### src/rtl/alu_pkg.sv
// Shared opcode map, FSM encoding and opcode classification helpers
// for the ALU issue controller.
package alu_pkg;

    localparam logic [5:0] OP_ADD   = 6'h00;
    localparam logic [5:0] OP_SUB   = 6'h01;
    localparam logic [5:0] OP_AND   = 6'h02;
    localparam logic [5:0] OP_OR    = 6'h03;
    localparam logic [5:0] OP_MULT  = 6'h04;
    localparam logic [5:0] OP_MULTI = 6'h05;
    localparam logic [5:0] OP_DIV   = 6'h06;
    localparam logic [5:0] OP_DIVI  = 6'h07;
    localparam logic [5:0] OP_MOD   = 6'h08;
    localparam logic [5:0] OP_XOR   = 6'h09;
    localparam logic [5:0] OP_SLTIU = 6'h13;
    localparam logic [5:0] OP_BEQ   = 6'h17;
    localparam logic [5:0] OP_BNE   = 6'h18;
    localparam logic [5:0] OP_OUT   = 6'h1C;

    typedef enum logic [1:0] {
        ST_IDLE,
        ST_SETTLE,
        ST_RESP
    } state_e;

    function automatic logic is_slow_op(input logic [5:0] op);
        return (op >= OP_MULT) && (op <= OP_MOD);
    endfunction

    function automatic logic is_legal_op(input logic [5:0] op);
        return (op <= OP_SLTIU) || (op == OP_BEQ) ||
               (op == OP_BNE) || (op == OP_OUT);
    endfunction

endpackage

### src/rtl/alu_issue_ctrl_if.sv
// Request, ALU-side and response bundle of the ALU issue controller.
// slave is the controller side, master the requester/ALU side.
interface alu_issue_ctrl_if #(
    parameter int TAG_W = 4
);
    logic             reqValid;
    logic             reqReady;
    logic [5:0]       reqOp;
    logic [31:0]      reqA;
    logic [31:0]      reqB;
    logic [TAG_W-1:0] reqTag;
    logic [5:0]       aluOpCode;
    logic [31:0]      aluDataA;
    logic [31:0]      aluDataB;
    logic [31:0]      aluDataC;
    logic             aluBranch;
    logic             aluOverflow;
    logic             rspValid;
    logic             rspReady;
    logic [31:0]      rspData;
    logic             rspBranch;
    logic             rspError;
    logic [TAG_W-1:0] rspTag;
    logic             busy;
    logic             clearErr;
    logic [15:0]      errCount;

    modport slave (
        input  reqValid, reqOp, reqA, reqB, reqTag,
        input  aluDataC, aluBranch, aluOverflow,
        input  rspReady, clearErr,
        output reqReady, aluOpCode, aluDataA, aluDataB,
        output rspValid, rspData, rspBranch, rspError,
        output rspTag, busy, errCount
    );

    modport master (
        output reqValid, reqOp, reqA, reqB, reqTag,
        output aluDataC, aluBranch, aluOverflow,
        output rspReady, clearErr,
        input  reqReady, aluOpCode, aluDataA, aluDataB,
        input  rspValid, rspData, rspBranch, rspError,
        input  rspTag, busy, errCount
    );
endinterface

### src/rtl/alu_op_decode.sv
// Combinational opcode classifier: settle speed, legality and which
// ALU flags carry meaning for the opcode.
module alu_op_decode
    import alu_pkg::*;
(
    input  logic [5:0] op,
    output logic       slow,
    output logic       legal,
    output logic       uses_ovf,
    output logic       is_branch,
    output logic       is_div_mod
);

    always_comb begin
        slow       = is_slow_op(op);
        legal      = is_legal_op(op);
        uses_ovf   = 1'b0;
        is_branch  = 1'b0;
        is_div_mod = 1'b0;
        unique case (1'b1)
            (op == OP_ADD), (op == OP_SUB),
            (op == OP_MULT), (op == OP_MULTI): uses_ovf = 1'b1;
            (op == OP_DIV), (op == OP_DIVI),
            (op == OP_MOD): is_div_mod = 1'b1;
            (op == OP_BEQ), (op == OP_BNE): is_branch = 1'b1;
            default: ;
        endcase
    end

endmodule

### src/rtl/alu_issue_ctrl.sv
// Sequential initiator for the combinational ALU: issue, settle,
// capture and return one request at a time over valid/ready.
module alu_issue_ctrl
    import alu_pkg::*;
#(
    parameter int TAG_W      = 4,
    parameter int SETTLE_FST = 1,
    parameter int SETTLE_SLW = 4
) (
    input  logic             clock,
    input  logic             resetN,
    alu_issue_ctrl_if.slave  bus
);

    localparam int CNT_W = 8;
    localparam logic [CNT_W-1:0] LD_FST = CNT_W'(SETTLE_FST - 1);
    localparam logic [CNT_W-1:0] LD_SLW = CNT_W'(SETTLE_SLW - 1);

    state_e           state_q, state_d;
    logic [CNT_W-1:0] cnt_q, cnt_d;
    logic [5:0]       op_q, op_d;
    logic [31:0]      a_q, a_d, b_q, b_d;
    logic [TAG_W-1:0] tag_q, tag_d;
    logic             legal_q, legal_d;
    logic             ovf_q, ovf_d;
    logic             br_q, br_d;
    logic             dm_q, dm_d;
    logic             rsp_valid_q, rsp_valid_d;
    logic [31:0]      rsp_data_q, rsp_data_d;
    logic             rsp_branch_q, rsp_branch_d;
    logic             rsp_error_q, rsp_error_d;
    logic [TAG_W-1:0] rsp_tag_q, rsp_tag_d;
    logic [15:0]      err_cnt_q, err_cnt_d;

    logic dec_slow, dec_legal, dec_ovf, dec_br, dec_dm;
    logic req_ready, accept, div_zero, cap_err, cap_zero;

    alu_op_decode u_dec (
        .op         (bus.reqOp),
        .slow       (dec_slow),
        .legal      (dec_legal),
        .uses_ovf   (dec_ovf),
        .is_branch  (dec_br),
        .is_div_mod (dec_dm)
    );

    always_comb begin
        req_ready = 1'b0;
        unique case (state_q)
            ST_IDLE:   req_ready = 1'b1;
            ST_SETTLE: req_ready = 1'b0;
            ST_RESP:   req_ready = bus.rspReady;
            default:   req_ready = 1'b0;
        endcase
    end

    assign accept   = bus.reqValid & req_ready;
    assign div_zero = dm_q & (b_q == 32'd0);
    // Flags are only trusted where the latched opcode gives them meaning
    assign cap_err  = ~legal_q | div_zero | (ovf_q & bus.aluOverflow);
    assign cap_zero = ~legal_q | div_zero | br_q;

    always_comb begin
        state_d      = state_q;
        cnt_d        = cnt_q;
        op_d         = op_q;
        a_d          = a_q;
        b_d          = b_q;
        tag_d        = tag_q;
        legal_d      = legal_q;
        ovf_d        = ovf_q;
        br_d         = br_q;
        dm_d         = dm_q;
        rsp_valid_d  = rsp_valid_q;
        rsp_data_d   = rsp_data_q;
        rsp_branch_d = rsp_branch_q;
        rsp_error_d  = rsp_error_q;
        rsp_tag_d    = rsp_tag_q;
        err_cnt_d    = err_cnt_q;

        unique case (state_q)
            ST_SETTLE: begin
                if (cnt_q == '0) begin
                    rsp_valid_d  = 1'b1;
                    rsp_data_d   = cap_zero ? 32'd0 : bus.aluDataC;
                    rsp_branch_d = br_q & bus.aluBranch;
                    rsp_error_d  = cap_err;
                    rsp_tag_d    = tag_q;
                    state_d      = ST_RESP;
                    if (cap_err && err_cnt_q != 16'hFFFF)
                        err_cnt_d = err_cnt_q + 16'd1;
                end else begin
                    cnt_d = cnt_q - 1'b1;
                end
            end
            ST_RESP: begin
                if (bus.rspReady) begin
                    rsp_valid_d = 1'b0;
                    state_d     = ST_IDLE;
                end
            end
            default: ;
        endcase

        if (accept) begin
            op_d    = bus.reqOp;
            a_d     = bus.reqA;
            b_d     = bus.reqB;
            tag_d   = bus.reqTag;
            legal_d = dec_legal;
            ovf_d   = dec_ovf;
            br_d    = dec_br;
            dm_d    = dec_dm;
            cnt_d   = dec_slow ? LD_SLW : LD_FST;
            state_d = ST_SETTLE;
        end

        if (bus.clearErr)
            err_cnt_d = 16'd0;
    end

    always_ff @(posedge clock or negedge resetN) begin
        if (!resetN) begin
            state_q      <= ST_IDLE;
            cnt_q        <= '0;
            op_q         <= '0;
            a_q          <= '0;
            b_q          <= '0;
            tag_q        <= '0;
            legal_q      <= 1'b0;
            ovf_q        <= 1'b0;
            br_q         <= 1'b0;
            dm_q         <= 1'b0;
            rsp_valid_q  <= 1'b0;
            rsp_data_q   <= '0;
            rsp_branch_q <= 1'b0;
            rsp_error_q  <= 1'b0;
            rsp_tag_q    <= '0;
            err_cnt_q    <= '0;
        end else begin
            state_q      <= state_d;
            cnt_q        <= cnt_d;
            op_q         <= op_d;
            a_q          <= a_d;
            b_q          <= b_d;
            tag_q        <= tag_d;
            legal_q      <= legal_d;
            ovf_q        <= ovf_d;
            br_q         <= br_d;
            dm_q         <= dm_d;
            rsp_valid_q  <= rsp_valid_d;
            rsp_data_q   <= rsp_data_d;
            rsp_branch_q <= rsp_branch_d;
            rsp_error_q  <= rsp_error_d;
            rsp_tag_q    <= rsp_tag_d;
            err_cnt_q    <= err_cnt_d;
        end
    end

    assign bus.reqReady  = req_ready;
    assign bus.aluOpCode = op_q;
    assign bus.aluDataA  = a_q;
    assign bus.aluDataB  = b_q;
    assign bus.rspValid  = rsp_valid_q;
    assign bus.rspData   = rsp_data_q;
    assign bus.rspBranch = rsp_branch_q;
    assign bus.rspError  = rsp_error_q;
    assign bus.rspTag    = rsp_tag_q;
    assign bus.errCount  = err_cnt_q;
    assign bus.busy      = (state_q == ST_SETTLE) ||
                           (state_q == ST_RESP);

endmodule

### src/flat_wrapper.sv
// flat-port wrapper written by rule: the top's interface ports become plain ports
module alu_issue_ctrl_flat import alu_pkg::*;
#(
    parameter int TAG_W      = 4,
    parameter int SETTLE_FST = 1,
    parameter int SETTLE_SLW = 4
)
  (clock, resetN, bus_reqValid, bus_reqOp, bus_reqA, bus_reqB, bus_reqTag, bus_aluDataC, bus_aluBranch, bus_aluOverflow, bus_rspReady, bus_clearErr, bus_reqReady, bus_aluOpCode, bus_aluDataA, bus_aluDataB, bus_rspValid, bus_rspData, bus_rspBranch, bus_rspError, bus_rspTag, bus_busy, bus_errCount);
  alu_issue_ctrl_if #(.TAG_W(TAG_W)) bus_i ();
  input  logic clock;
  input  logic resetN;
  input wire logic [$bits(bus_i.reqValid)-1:0] bus_reqValid;
  input wire logic [$bits(bus_i.reqOp)-1:0] bus_reqOp;
  input wire logic [$bits(bus_i.reqA)-1:0] bus_reqA;
  input wire logic [$bits(bus_i.reqB)-1:0] bus_reqB;
  input wire logic [$bits(bus_i.reqTag)-1:0] bus_reqTag;
  input wire logic [$bits(bus_i.aluDataC)-1:0] bus_aluDataC;
  input wire logic [$bits(bus_i.aluBranch)-1:0] bus_aluBranch;
  input wire logic [$bits(bus_i.aluOverflow)-1:0] bus_aluOverflow;
  input wire logic [$bits(bus_i.rspReady)-1:0] bus_rspReady;
  input wire logic [$bits(bus_i.clearErr)-1:0] bus_clearErr;
  output wire logic [$bits(bus_i.reqReady)-1:0] bus_reqReady;
  output wire logic [$bits(bus_i.aluOpCode)-1:0] bus_aluOpCode;
  output wire logic [$bits(bus_i.aluDataA)-1:0] bus_aluDataA;
  output wire logic [$bits(bus_i.aluDataB)-1:0] bus_aluDataB;
  output wire logic [$bits(bus_i.rspValid)-1:0] bus_rspValid;
  output wire logic [$bits(bus_i.rspData)-1:0] bus_rspData;
  output wire logic [$bits(bus_i.rspBranch)-1:0] bus_rspBranch;
  output wire logic [$bits(bus_i.rspError)-1:0] bus_rspError;
  output wire logic [$bits(bus_i.rspTag)-1:0] bus_rspTag;
  output wire logic [$bits(bus_i.busy)-1:0] bus_busy;
  output wire logic [$bits(bus_i.errCount)-1:0] bus_errCount;
  assign bus_i.reqValid = bus_reqValid;
  assign bus_i.reqOp = bus_reqOp;
  assign bus_i.reqA = bus_reqA;
  assign bus_i.reqB = bus_reqB;
  assign bus_i.reqTag = bus_reqTag;
  assign bus_i.aluDataC = bus_aluDataC;
  assign bus_i.aluBranch = bus_aluBranch;
  assign bus_i.aluOverflow = bus_aluOverflow;
  assign bus_i.rspReady = bus_rspReady;
  assign bus_i.clearErr = bus_clearErr;
  assign bus_reqReady = bus_i.reqReady;
  assign bus_aluOpCode = bus_i.aluOpCode;
  assign bus_aluDataA = bus_i.aluDataA;
  assign bus_aluDataB = bus_i.aluDataB;
  assign bus_rspValid = bus_i.rspValid;
  assign bus_rspData = bus_i.rspData;
  assign bus_rspBranch = bus_i.rspBranch;
  assign bus_rspError = bus_i.rspError;
  assign bus_rspTag = bus_i.rspTag;
  assign bus_busy = bus_i.busy;
  assign bus_errCount = bus_i.errCount;
  alu_issue_ctrl #(.TAG_W(TAG_W), .SETTLE_FST(SETTLE_FST), .SETTLE_SLW(SETTLE_SLW)) u_core (.clock(clock), .resetN(resetN), .bus(bus_i));
endmodule
### config.mk
export PLATFORM = asap7
export DESIGN_NAME = alu_issue_ctrl_flat
export DESIGN_NICKNAME = d
export VERILOG_FILES = /design/src/rtl/alu_pkg.sv /design/src/rtl/alu_issue_ctrl_if.sv /design/src/rtl/alu_op_decode.sv /design/src/rtl/alu_issue_ctrl.sv /design/src/flat_wrapper.sv
export SDC_FILE = /design/constraint.sdc
export NUM_CORES = 1
export LEC_CHECK = 0
export BUFFER_PORTS_ARGS = -buffer_cell BUFx4_ASAP7_75t_R
export CAP_MARGIN = 40
export CORE_ASPECT_RATIO = 1.2
export CORE_MARGIN = 0.5
export CORE_UTILIZATION = 30
export CORNER = BC
export CTS_CLUSTER_SIZE = 24
export DETAILED_ROUTE_END_ITERATION = 6
export SLEW_MARGIN = 20
export SYNTH_ARGS = -nofsm -noshare
export SYNTH_HDL_FRONTEND = slang
export SYNTH_SLANG_ARGS = --single-unit
### constraint.sdc
# times in ps, capacitances in fF
create_clock -name clock -period 240 [get_ports clock]
set_clock_uncertainty 5 [all_clocks]
set_input_delay 48 -clock clock [delete_from_list [all_inputs] [get_ports clock]]
set_output_delay 48 -clock clock [all_outputs]
set_load 5 [all_outputs]
======== Word level (Yosys, flattened, before mapping) ========
Index checks and enable logic that the tools add are counted.
storage, ports and cells
  register bits ........................... 143
  input port bits ......................... 113
operators by class
  $add $sub $neg .......................... 2
  $lt $le $gt $ge ......................... 3
  equal/unequal tests ..................... 17
  muxes and demuxes ....................... 20
  bitwise logic cells ..................... 8
  reductions and logical operators ........ 24
operator list
  operator                                                                 count
  16-bit two-way mux                                                       4
  32-bit zero test                                                         1
  32-bit two-way mux                                                       1
  6-bit by 3-bit == test with 1-bit output, second input constant          4
  8-bit two-way mux                                                        3
  6-bit by 5-bit == test with 1-bit output, second input constant          3
  16-bit by 1-bit adder with 16-bit output, second input constant          1
  16-bit inequality test, second input constant                            1
  2-bit nonzero test                                                       5
  3-bit AND reduction                                                      3
  8-bit zero test                                                          1
  2-bit two-way mux                                                        4
  8-bit by 1-bit subtractor with 8-bit output, second input constant       1
  6-bit by 1-bit == test with 1-bit output, second input constant          1
  6-bit by 4-bit == test with 1-bit output, second input constant          1
  6-bit by 3-bit >= comparator with 1-bit output, second input constant    1
  6-bit by 4-bit <= comparator with 1-bit output, second input constant    1
  6-bit by 5-bit <= comparator with 1-bit output, second input constant    1
  6-bit zero test                                                          1
  1-bit two-way mux                                                        5
  1-bit bitwise AND                                                        4
  1-bit logical OR                                                         4
  2-bit by 1-bit inequality test with 1-bit output, second input constant  2
  1-bit one-hot mux with 2 select lines                                    2
  other kinds (15)                                                         19

======== Longest topological paths before layout ========
Gate-level depths: netlist of the first run.
  depth after elaboration ................. 9
  gate-level depth with buffers ........... 7
  gate-level depth less buffers ........... 6

======== By module ========
Synthesis of the first run repeated with hierarchy kept, for this count alone.
second synthesis, totals
  cell total of the unflattened synthesis .. 657
  area total of the unflattened synthesis .. 96.374 um^2
modules (own cells, without submodules)
  module          instances  cells an instance  area each (um^2)  seq. area each (um^2)
  alu_issue_ctrl  1          638                94.828            54.208
  alu_op_decode   1          19                 1.545             0.000

======== Worst setup path before layout of the first run ========
Ideal clock, no wire load.
  path kind ............................... register to register
  start ................................... reg u_core.err_cnt_q[3], in the netlist u_core.bus.errCount[3]
  end ..................................... reg u_core.err_cnt_q[14], in the netlist u_core.bus.errCount[14]
  setup time .............................. 15.0 ps
  arrival ................................. 217.8 ps
  data required time ...................... 220.0 ps
  path slack .............................. 2.3 ps
  stages on the path, launching flop included .. 7
  path buffers ............................ 0
  period minus slack after synthesis ...... 237.7 ps
  cells stage by stage .................... DFFASRHQNx1 OR5x1 OR4x2 OR3x1 OR4x1 OR4x1 NAND2x1
between the ends
  cells in the longest elaborated chain, start to end .. 5
  elaborated cells between the ends (all ways) .. 9
ends and longest elaborated chain
  element                                   RTL line               source
  start, declared                           alu_issue_ctrl.sv:33   logic [15:0] err_cnt_q, err_cnt_d;
  start signal, assigned                    alu_issue_ctrl.sv:156  err_cnt_q <= err_cnt_d;
  16-bit by 1-bit adder with 16-bit output  alu_issue_ctrl.sv:91   err_cnt_d = err_cnt_q + 16'd1;
  16-bit two-way mux                        alu_issue_ctrl.sv:90   if (cap_err && err_cnt_q != 16'hFFFF)
  16-bit two-way mux                        alu_issue_ctrl.sv:83   if (cnt_q == '0) begin
  16-bit two-way mux                        alu_issue_ctrl.sv:81   unique case (state_q)
  16-bit two-way mux                        alu_issue_ctrl.sv:118  if (bus.clearErr)
Parallel ways exist; a longest one is shown, timed or not. The select of a mux whose other input is x is not followed.
A chain may end at the register's enable or synchronous reset.

======== Worst setup path in the final report of the first run ========
  start ................................... reg u_core.err_cnt_q[7], in the netlist u_core.bus.errCount[7]
  end ..................................... reg u_core.err_cnt_q[14], in the netlist u_core.bus.errCount[14]
Same word-level chain as after synthesis.

==> impl_metrics.json, run 1 <==
{
  "outcome": "complete, no violations",
  "slew_violations": 0,
  "power_density_nw_per_um2": 35100,
  "power_frac_seq_pct": 31.4,
  "route.final.wire_length_um": 2430,
  "detail_route.wl_per_cell_um": 1.89,
  "fin_crit_ps": 235,
  "placement.cell_area_um2": 134,
  "path_buf_inv": 0,
  "num_vias": 7847,
  "power.share.switching_pct": 39.7,
  "coreArea_um2": 325,
  "globalRoutem3Util_pct": 15.9,
  "max-vdd-ir-drop_uv": 11200,
  "crit_type": "flop to flop",
  "worst_path_dominant_cell_family": "simple AND/OR/NAND/NOR gates",
  "syn_area_per_cell_um2": 0.143,
  "worst-endpoint-required_ps": 282,
  "ys_seq_elements": 143,
  "drt-initial-drc-count": 159,
  "worst_path_most_repeated_cell": "OR4x1_ASAP7_75t_R",
  "final_core_area_utilization_pct": 43.9,
  "boundaryPins": 240,
  "numPortBuffers": 239,
  "yosys_most_used_dff": "DFFASRHQNx1_ASAP7_75t_R",
  "largest_net_degree_at_the_start_of_global_routing": 78,
  "row_count": 73,
  "crit_slowest_cell": "DFFASRHQNx1_ASAP7_75t_R",
  "max_cap_violations": 0,
  "cts.sink_count": 143,
  "worstReg2RegStart": "u_core.bus.errCount[7]",
  "final.setup.worst_slack_ps": 5.39,
  "place_hpwl_um": 1770,
  "clock-root-buffer": "BUFx4_ASAP7_75t_R",
  "timing_hold_violations_final": 0,
  "post_layout_nonfiller_instances": 1285,
  "postSynthCellCount": 688,
  "total_switching_power_uw": 1980,
  "rsz0062_at_grt": "yes",
  "finish.net_count": 1239,
  "use_m2_pct": 17.9,
  "fp.dieH_um": 20.8,
  "clk_pin_slew_ps": 16,
  "post_synth_arst_share_pct": 100,
  "area_growth_pct": 44.8,
  "crit_arrival_ps": 277,
  "power.leakage_uw": 0.0704,
  "setup.reg_to_reg.worst_slack_ps": 5,
  "grt_first_pass_wirelength_um": 3850,
  "worstHoldPathCells": 3,
  "setup_viol_count_final": 0,
  "worst_pin_slew_ps": 173,
  "hold_path_origin": "bus_reqA[14]",
  "regToRegEndpoint": "u_core.bus.errCount[14]",
  "grtUsageTotal_pct": 8.26,
  "worstSkewPairLatency_ps": 63,
  "hold-worst-slack_ps": 4.29,
  "crit_path_max_incr_delay_ps": 46,
  "place_inst": 1210,
  "comb_power_share_pct": 51.3,
  "tritoncts": "built",
  "die_footprint_um2": 365,
  "die_w_um": 17.5,
  "synth_area_um2": 98.4,
  "ctsHtreeMaxLevel": 4,
  "endpoint_kind": "flop",
  "drt-vias-per-instance": 6.11,
  "post_route_cells_drive_above_1_share_pct": 34.0,
  "global_route.peak_usage_layer": "M2",
  "most-common-layout-cells": "BUFx4_ASAP7_75t_R, INVx1_ASAP7_75t_R, DFFASRHQNx1_ASAP7_75t_R, TIEHIx1_ASAP7_75t_R, AO21x1_ASAP7_75t_R",
  "synth_warnings": 1,
  "antenna_left": 0,
  "globalRoutem4Util_pct": 4.21,
  "min_delay_worst_endpoint": "u_core.bus.aluDataA[14]",
  "yosysSeqAreaShare_pct": 55.1,
  "drt_drc_violations_left": 0,
  "p_clk_share_pct": 17.4,
  "first_global_vias": 7588,
  "cp_cell_sequence": "OR5x1 -> OR4x2 -> OR3x1 -> OR4x1 -> OR4x1 -> NAND2x1",
  "placement.setup.worst_slack_ps": -0.0173,
  "worst_hold_path_type": "input port to flop",
  "timing.critical_path.fanout_max": 3,
  "layout.cell_area.non_filler_um2": 143,
  "detailedRoute.firstPassIterationCount": 3,
  "routabilityCongestion": 0.547,
  "diodes": 0,
  "crit_path_start_kind": "flop",
  "fin_crit_sh_pct": 97.8,
  "numCtsBuffers": 17,
  "reg2regPathDepth": 6,
  "max-slew-margin-rel_pct": 46.0,
  "layout_commonest_cell": "BUFx4_ASAP7_75t_R",
  "max-clock-path-buffers": 2,
  "synth.distinct_cells": 33,
  "internal-power_uw": 3010,
  "max_freq_mhz": 4260,
  "grt_residual_overflow": 0,
  "floorplan.initialDensity_pct": 30.3
}
==> timing repair <==
action,4_1_cts,5_1_grt
resized for setup,1,0
hold buffers,38,0
endpoints found under the hold margin,38,0
setup buffers,2,3
endpoints found under the setup margin,6,10
pin swaps,2,6
==> registers in the layout, summed over array words and instances (netlist names), 2 cells and up <==
name / cells
u_core.bus.rspData: 32
u_core.bus.rspTag: 4
u_core.bus.aluOpCode: 6
u_core.bus.aluDataB: 32
u_core.cnt_q: 8
u_core.tag_q: 4
u_core.state_q: 2
u_core.bus.aluDataA: 32
u_core.bus.errCount: 16
==> Yosys cell counts (all sizes together), types with 9 or more instances <==
| library cell | number | area [um2] |
|---|---|---|
| DFFASRHQN | 143 | 54.2 |
| OA21 | 11 | 1.12 |
| AND2 | 9 | 0.787 |
| NOR2 | 46 | 4.02 |
| OR3 | 14 | 1.22 |
| BUF | 37 | 2.74 |
| AO21 | 114 | 9.97 |
| AND3 | 81 | 7.10 |
| OR4 | 16 | 1.65 |
| OAI21 | 9 | 1.05 |
| NAND2 | 15 | 1.31 |
| INV | 143 | 6.25 |
| AND4 | 9 | 0.919 |
==> cell type report <==
class | instances | area, um2
clock buffers | 19 | 3.67
clock inverters | 13 | 1.65
fillers | 1695 | 182
inverters | 143 | 6.25
multi-input cells | 364 | 35.2
flip-flops and latches | 143 | 54.2
well taps | 146 | 4.26
tie cells | 143 | 6.25
repair buffers | 314 | 31.0
==> cell families (layout without fill, tap and decap cells) <==
kind of cell	Yosys count	after routing	synth area share (%)
compound gates	158	158	16.1
buf+inv	180	489	9.14
other cells	1	143	0.0445
simple gates	202	202	19.0
xor+xnor	4	4	0.652
flops	143	143	55.1
==> worst min-delay path: cells and delay by family <==
| family | cells | cell delay [ps] |
|---|---|---|
| and+or+nand+nor | 1 | 11 |
| buffers and inverters | 1 | 15 |
| AOI/OAI and AO/OA | 1 | 12 |
==> per-stage QoR <==
stage / power (uW) / setup TNS [ps]
floorplan: 3230 / 0
global route: 5160 / -0.270
finish: 4990 / 0
global placement: 4120 / 0
CTS: 5030 / 0
detailed placement: 4120 / -0.0173
==> power groups by stage <==
stage               sequential, uW  clock (uW)  combinational [uW]
floorplan                     1570           0                1650
global placement              1580           0                2530
detailed placement            1590           0                2540
CTS                           1570         888                2570
global route                  1590         913                2660
finish                        1570         869                2560
==> routing by layer <==
layer,routed length (um),vias up
M1,-,2974
M2,896,4294
M3,1140,471
M4,304,108
M5,92,0
M6,0,0
M7,0,-
==> how the worst max path moves through the flow <==
stage,startpoint,to,slack (ps),cells past startpoint
2_1_floorplan,u_core.bus.errCount[3],u_core.bus.errCount[14],2,6
3_3_place_gp,u_core.bus.aluDataB[15],u_core.bus.errCount[7],1,7
3_5_place_dp,u_core.bus.aluDataB[14],u_core.bus.errCount[7],-0.02,7
4_1_cts,u_core.bus.aluDataB[14],u_core.bus.errCount[7],0.7,7
5_1_grt,u_core.bus.aluDataB[27],u_core.bus.errCount[7],-0.3,7
6_report,u_core.bus.errCount[7],u_core.bus.errCount[14],5,6
(Power assumes the default switching activity.)
==> run 2, diff against run 1 <==
CELL_PAD_IN_SITES_DETAIL_PLACEMENT = 1   (was not set)
CELL_PAD_IN_SITES_GLOBAL_PLACEMENT = 1   (was not set)
PLACE_DENSITY_LB_ADDON = 0.1   (was not set)
==> run 2 against run 1 <==
Core utilization rose by 0.36 points. Clock power rose by 4.8%. Global-route usage up 0.46 points. Wire length up 8.2%. Worst hold slack lost 0.69 ps. Largest cell class unchanged. Sequential power about the same. Count of clock-buffer cells in the layout rose by 3.
==> impl_metrics.json, run 2 (synthesized netlist as in run 1, its figures left out) <==
{
  "cts.sink_count": 143,
  "antenna_left": 0,
  "ctsHtreeMaxLevel": 4,
  "worst_pin_slew_ps": 99.2,
  "tritoncts": "built",
  "worstReg2RegStart": "u_core.bus.aluDataB[15]",
  "grt_residual_overflow": 0,
  "fin_crit_sh_pct": 98.8,
  "fin_crit_ps": 237,
  "finalSetupTns_ps": 0,
  "multi_input_area_um2": 35.2,
  "crit_path_max_incr_delay_ps": 43,
  "power_density_nw_per_um2": 35500,
  "worst_path_dominant_cell_family": "simple AND/OR/NAND/NOR gates",
  "crit_slowest_cell": "DFFASRHQNx1_ASAP7_75t_R",
  "worstSkewPairLatency_ps": 63,
  "max_freq_mhz": 4220,
  "numCtsBuffers": 17,
  "max-clock-path-buffers": 2,
  "setup_viol_count_final": 0,
  "row_count": 73,
  "hold-worst-slack_ps": 3.60,
  "layout_commonest_cell": "BUFx4_ASAP7_75t_R",
  "numPortBuffers": 239,
  "launching_instance_or_port_of_the_critical_path": "u_core.bus.aluDataB[15]",
  "diodes": 0,
  "worst_hold_path_type": "input port to flop",
  "place_hpwl_um": 1900,
  "area_growth_pct": 46.0,
  "route.final.wire_length_um": 2630,
  "crit_type": "flop to flop",
  "post_route_cells_drive_above_1_share_pct": 34.8,
  "rsz0062_at_grt": "yes",
  "worstHoldPathCells": 3,
  "routabilityCongestion": 0.555,
  "clk_pin_slew_ps": 12,
  "grt_first_pass_wirelength_um": 4020,
  "max_cap_violations": 0,
  "cp_cell_sequence": "AND4x1 -> AND5x1 -> AND4x2 -> AOI221x1 -> BUFx5 -> OR4x1 -> NAND2x1",
  "num_vias": 7863,
  "boundaryPins": 240,
  "worst-endpoint-required_ps": 282,
  "drt_drc_violations_left": 0,
  "floorplan.initialDensity_pct": 30.3,
  "largest_net_degree_at_the_start_of_global_routing": 78,
  "min_delay_worst_endpoint": "u_core.ovf_q",
  "outcome": "complete, no violations",
  "crit_path_start_kind": "flop",
  "fillerInstances": 2128,
  "endpoint_kind": "flop",
  "grtUsageTotal_pct": 8.72,
  "first_global_vias": 7695,
  "fp.dieH_um": 20.8,
  "max-vdd-ir-drop_uv": 11800,
  "timing_hold_violations_final": 0,
  "hold_path_origin": "bus_reqOp[3]",
  "finish.net_count": 1253,
  "slew_violations": 0,
  "most-common-layout-cells": "BUFx4_ASAP7_75t_R, INVx1_ASAP7_75t_R, DFFASRHQNx1_ASAP7_75t_R, TIEHIx1_ASAP7_75t_R, AO21x1_ASAP7_75t_R",
  "detail_route.wl_per_cell_um": 2.03,
  "drt-initial-drc-count": 172,
  "path_buf_inv": 1,
  "power.leakage_uw": 0.0722,
  "die_w_um": 17.5,
  "reg2regPathDepth": 7,
  "die_footprint_um2": 365,
  "crit_arrival_ps": 280,
  "clock-root-buffer": "BUFx4_ASAP7_75t_R",
  "setup.reg_to_reg.worst_slack_ps": 3,
  "drt-vias-per-instance": 6.05,
  "coreArea_um2": 325,
  "timing.critical_path.depth": 7,
  "regToRegEndpoint": "u_core.bus.errCount[11]",
  "detailedRoute.firstPassIterationCount": 3,
  "timing.critical_path.fanout_max": 6,
  "layout.area.seq_um2": 54.2,
  "max-slew-margin-rel_pct": 69.0
}
==> run 2: power by group <==
| part | total [uW] | internal, uW | switching (uW) |
|---|---|---|---|
| logic | 2630 | 1240 | 1390 |
| clock network | 911 | 526 | 384 |
| registers | 1570 | 1360 | 212 |
==> run 2: final cells by class <==
cell class	count	share of cell area, %
Inverter	143	4.35
Timing Repair Buffer	328	22.5
Clock buffer	22	3.00
Multi-Input combinational cell	364	24.5
Tie cell	143	4.35
Clock inverter	10	0.619
Tap cell	146	2.96
Sequential cell	143	37.7
==> run 2: repair_timing <==
action	CTS	global route
endpoints found under the setup margin	1	8
gates cloned	0	2
setup buffers	3	12
pin swaps	0	18
endpoints found under the hold margin	70	0
hold buffers	41	0
gates resized for setup	0	2
==> run 2: per-layer routing <==
metal	wire length (um)	vias up	share of wire [%]	GRT usage [%]
M1	-	3002	-	-
M4	258	128	9.8	4.04
M5	118	0	4.5	3.00
M6	0	0	0	0
M3	1270	418	48	17.4
M7	0	-	0	0
M2	982	4315	37	18.4
==> run 2: through the flow <==
step	power, uW	cell area [um2]	worst slack [ps]	std cells	util, %
after floorplan	3230	105	2.28	830	-
after global placement	4140	134	2.26	1209	41.3
after detailed placement	4140	134	1.02	1209	41.3
after CTS	5090	142	0.239	1285	43.9
after global routing	5280	144	-3.46	1299	44.3
final	5110	144	2.78	1299	44.3
==> run 2: worst max path at each step <==
stage | end | slack (ps)
floorplan | u_core.bus.errCount[14] | 2
global placement | u_core.bus.errCount[5] | 2
detailed placement | u_core.bus.errCount[5] | 1
CTS | u_core.bus.errCount[5] | 0.2
global route | u_core.bus.errCount[11] | -3
finish | u_core.bus.errCount[11] | 3
==> run 2: worst min-delay path: cells and delay by family <==
family | cells | cell delay, ps
compound gates | 1 | 5
buf+inv | 1 | 16
simple gates | 1 | 12
==> run 3, diff against run 2 <==
HOLD_SLACK_MARGIN = 15.0   (was not set)
SYNTH_HIERARCHICAL = 1   (was not set)
SYNTH_MINIMUM_KEEP_SIZE = 0   (was not set)
==> run 3 against run 2 <==
Flip-flop and latch count unchanged. Non-clock buffer count increased by 108. Clock power decreased by 0.8%. Worst hold slack improved by 13 ps. Highest routed layer unchanged. Synthesized cell count decreased by 4.5%. Sequential power decreased by 13%. Wire length increased by 1.9%. Via count increased by 4.9%. Cell count increased by 5.7%.
==> impl_metrics.json, run 3 <==
{
  "synth_comb_area_leader": "compound AO/OA/AOI/OAI gates",
  "reg2regPathDepth": 6,
  "worstSkewPairLatency_ps": 64,
  "regToRegEndpoint": "u_core/bus.rspData[7]",
  "synth_warnings": 34,
  "fp.dieH_um": 20.6,
  "fin_crit_sh_pct": 97.5,
  "yosysSeqAreaShare_pct": 56.2,
  "final.setup.worst_slack_ps": 6.09,
  "post_synth_arst_share_pct": 100,
  "max_cap_violations": 0,
  "worst_pin_slew_ps": 88.1,
  "min_delay_worst_endpoint": "u_core/bus.aluDataA[22]",
  "synth-compound-area-share_pct": 17.6,
  "die_footprint_um2": 358,
  "max_freq_mhz": 4280,
  "slew_violations": 0,
  "syn_area_per_cell_um2": 0.147,
  "post_route_cells_drive_above_1_share_pct": 42.0,
  "placement.setup.worst_slack_ps": 3.64,
  "max-slew-margin-rel_pct": 72.5,
  "crit_path_start_kind": "flop",
  "most-common-layout-cells": "BUFx4_ASAP7_75t_R, BUFx2_ASAP7_75t_R, DFFASRHQNx1_ASAP7_75t_R, TIEHIx1_ASAP7_75t_R, INVx1_ASAP7_75t_R",
  "outcome": "complete, no violations",
  "row_count": 72,
  "worst_hold_path_type": "input port to flop",
  "ctsHtreeMaxLevel": 4,
  "num_vias": 8252,
  "worstReg2RegStart": "u_core/cnt_q[6]",
  "grtUsageTotal_pct": 9.07,
  "numCtsBuffers": 17,
  "clk_pin_slew_ps": 15,
  "power_density_nw_per_um2": 30100,
  "floorplan.initialDensity_pct": 30.4,
  "setup.reg_to_reg.worst_slack_ps": 6,
  "boundaryPins": 240,
  "timing_hold_violations_final": 0,
  "ys_seq_elements": 143,
  "largest_net_degree_at_the_start_of_global_routing": 59,
  "layout.cell_area.non_filler_um2": 149,
  "worst-endpoint-required_ps": 281,
  "numPortBuffers": 239,
  "synth_area_um2": 96.4,
  "final_core_area_utilization_pct": 47.0,
  "cts.sink_count": 143,
  "cp_cell_sequence": "AND4x1 -> AND5x1 -> BUFx6f -> AND4x1 -> BUFx6f -> AO22x1",
  "drt_drc_violations_left": 0,
  "layout_commonest_cell": "BUFx4_ASAP7_75t_R",
  "routabilityCongestion": 0.554,
  "synth_adder_area_share_pct": 0,
  "die_w_um": 17.4,
  "endpoint_kind": "flop",
  "synth_top_area_cell": "DFFASRHQNx1_ASAP7_75t_R",
  "detailedRoute.firstPassIterationCount": 3,
  "synth.distinct_cells": 33,
  "crit_type": "flop to flop",
  "tritoncts": "built",
  "synth_top_area_share_pct": 56.2,
  "drt-vias-per-instance": 6.01,
  "setup_viol_count_final": 0,
  "clock-root-buffer": "BUFx4_ASAP7_75t_R",
  "fin_crit_ps": 234,
  "rsz0062_at_grt": "no",
  "postSynthCellCount": 657,
  "drt-initial-drc-count": 104,
  "coreArea_um2": 317,
  "worstHoldPathCells": 4,
  "yosys_most_used_dff": "DFFASRHQNx1_ASAP7_75t_R",
  "hold_path_origin": "bus_reqA[22]",
  "timing.critical_path.fanout_max": 32,
  "max-clock-path-buffers": 2,
  "placement.cell_area_um2": 132,
  "total_chip_power_uw": 4490,
  "diodes": 0,
  "grt_residual_overflow": 0,
  "detail_route.wl_per_cell_um": 1.95,
  "area_growth_pct": 54.6,
  "yosys.area_share.xor_xnor_pct": 0.666,
  "ys_top_cells_by_count": "DFFASRHQNx1_ASAP7_75t_R, INVx1_ASAP7_75t_R, AND3x1_ASAP7_75t_R",
  "finish.net_count": 1329,
  "synth_top_cells_by_area": "DFFASRHQNx1_ASAP7_75t_R, AND3x1_ASAP7_75t_R, AO21x1_ASAP7_75t_R",
  "crit_slowest_cell": "DFFASRHQNx1_ASAP7_75t_R",
  "grt_first_pass_wirelength_um": 4170,
  "route.final.wire_length_um": 2680,
  "crit_path_max_incr_delay_ps": 48,
  "power.leakage_uw": 0.0754,
  "crit_arrival_ps": 275,
  "finalSetupTns_ps": 0,
  "first_global_vias": 8335,
  "antenna_left": 0,
  "place_hpwl_um": 1830,
  "max-vdd-ir-drop_uv": 7490,
  "synth_simple_gate_area_share_pct": 16.2,
  "most_instantiated_library_cell_after_synthesis": "DFFASRHQNx1_ASAP7_75t_R"
}
-- run 3: routing by layer --
metal / up-vias / wire length, um / GRT usage [%]
M7: - / 0 / 0
M6: 0 / 0 / 0
M5: 0 / 110 / 2.70
M4: 150 / 187 / 3.28
M3: 402 / 1380 / 19.4
M2: 4558 / 1000 / 18.8
M1: 3142 / - / -
-- run 3: what timing repair did --
action,in CTS,in global routing
setup endpoints to repair,1,10
pin swaps,1,5
setup buffers,1,3
gates resized for setup,0,2
gates cloned,0,1
hold endpoints to repair,136,10
hold buffers,148,10
-- run 3: worst max path at each step --
stage / from / endpoint / slack, ps
CTS: u_core/bus.aluDataB[11] / u_core/bus.errCount[14] / 0.5
detailed placement: u_core/bus.aluDataB[11] / u_core/bus.errCount[14] / 4
global route: u_core/bus.errCount[12] / u_core/bus.errCount[10] / 0.2
floorplan: u_core/bus.errCount[3] / u_core/bus.errCount[13] / 3
finish: u_core/cnt_q[6] / u_core/bus.rspData[7] / 6
global placement: u_core/bus.aluDataB[9] / u_core/bus.errCount[14] / 6
-- run 3: logic make-up after synthesis --
family / Yosys count
flip-flops: 143
AND/OR/NAND/NOR: 169
XOR/XNOR: 4
AO/OA/AOI/OAI: 162
other: 1
buffers and inverters: 178
-- run 3: layout make-up --
type                            instances  area [um2]
Clock buffer                           21        4.18
Clock inverter                         11       0.948
Fill cell                            2173         168
Inverter                              140        6.12
Multi-Input combinational cell        335        33.3
Sequential cell                       143        54.2
Tap cell                              144        4.20
Tie cell                              143        6.25
Timing Repair Buffer                  436        39.8
-- run 3: critical path, delay by kind of cell (launching register included) --
kind                   cells  cell delay (ps)
AO/OA/AOI/OAI              1               21
flip-flops                 1               48
buffers and inverters      2               38
AND/OR/NAND/NOR            3               94
-- run 3: where the power goes --
part	internal (uW)	total [uW]	switching [uW]
combinational	1030	2230	1190
clock	512	904	392
sequential	1220	1360	140
-- run 3: stage by stage --
step	hold WS [ps]	cells
floorplan	26.1	799
global placement	33.6	1178
detailed placement	33.6	1178
CTS	15.1	1359
global route	15.0	1373
finish	16.8	1373
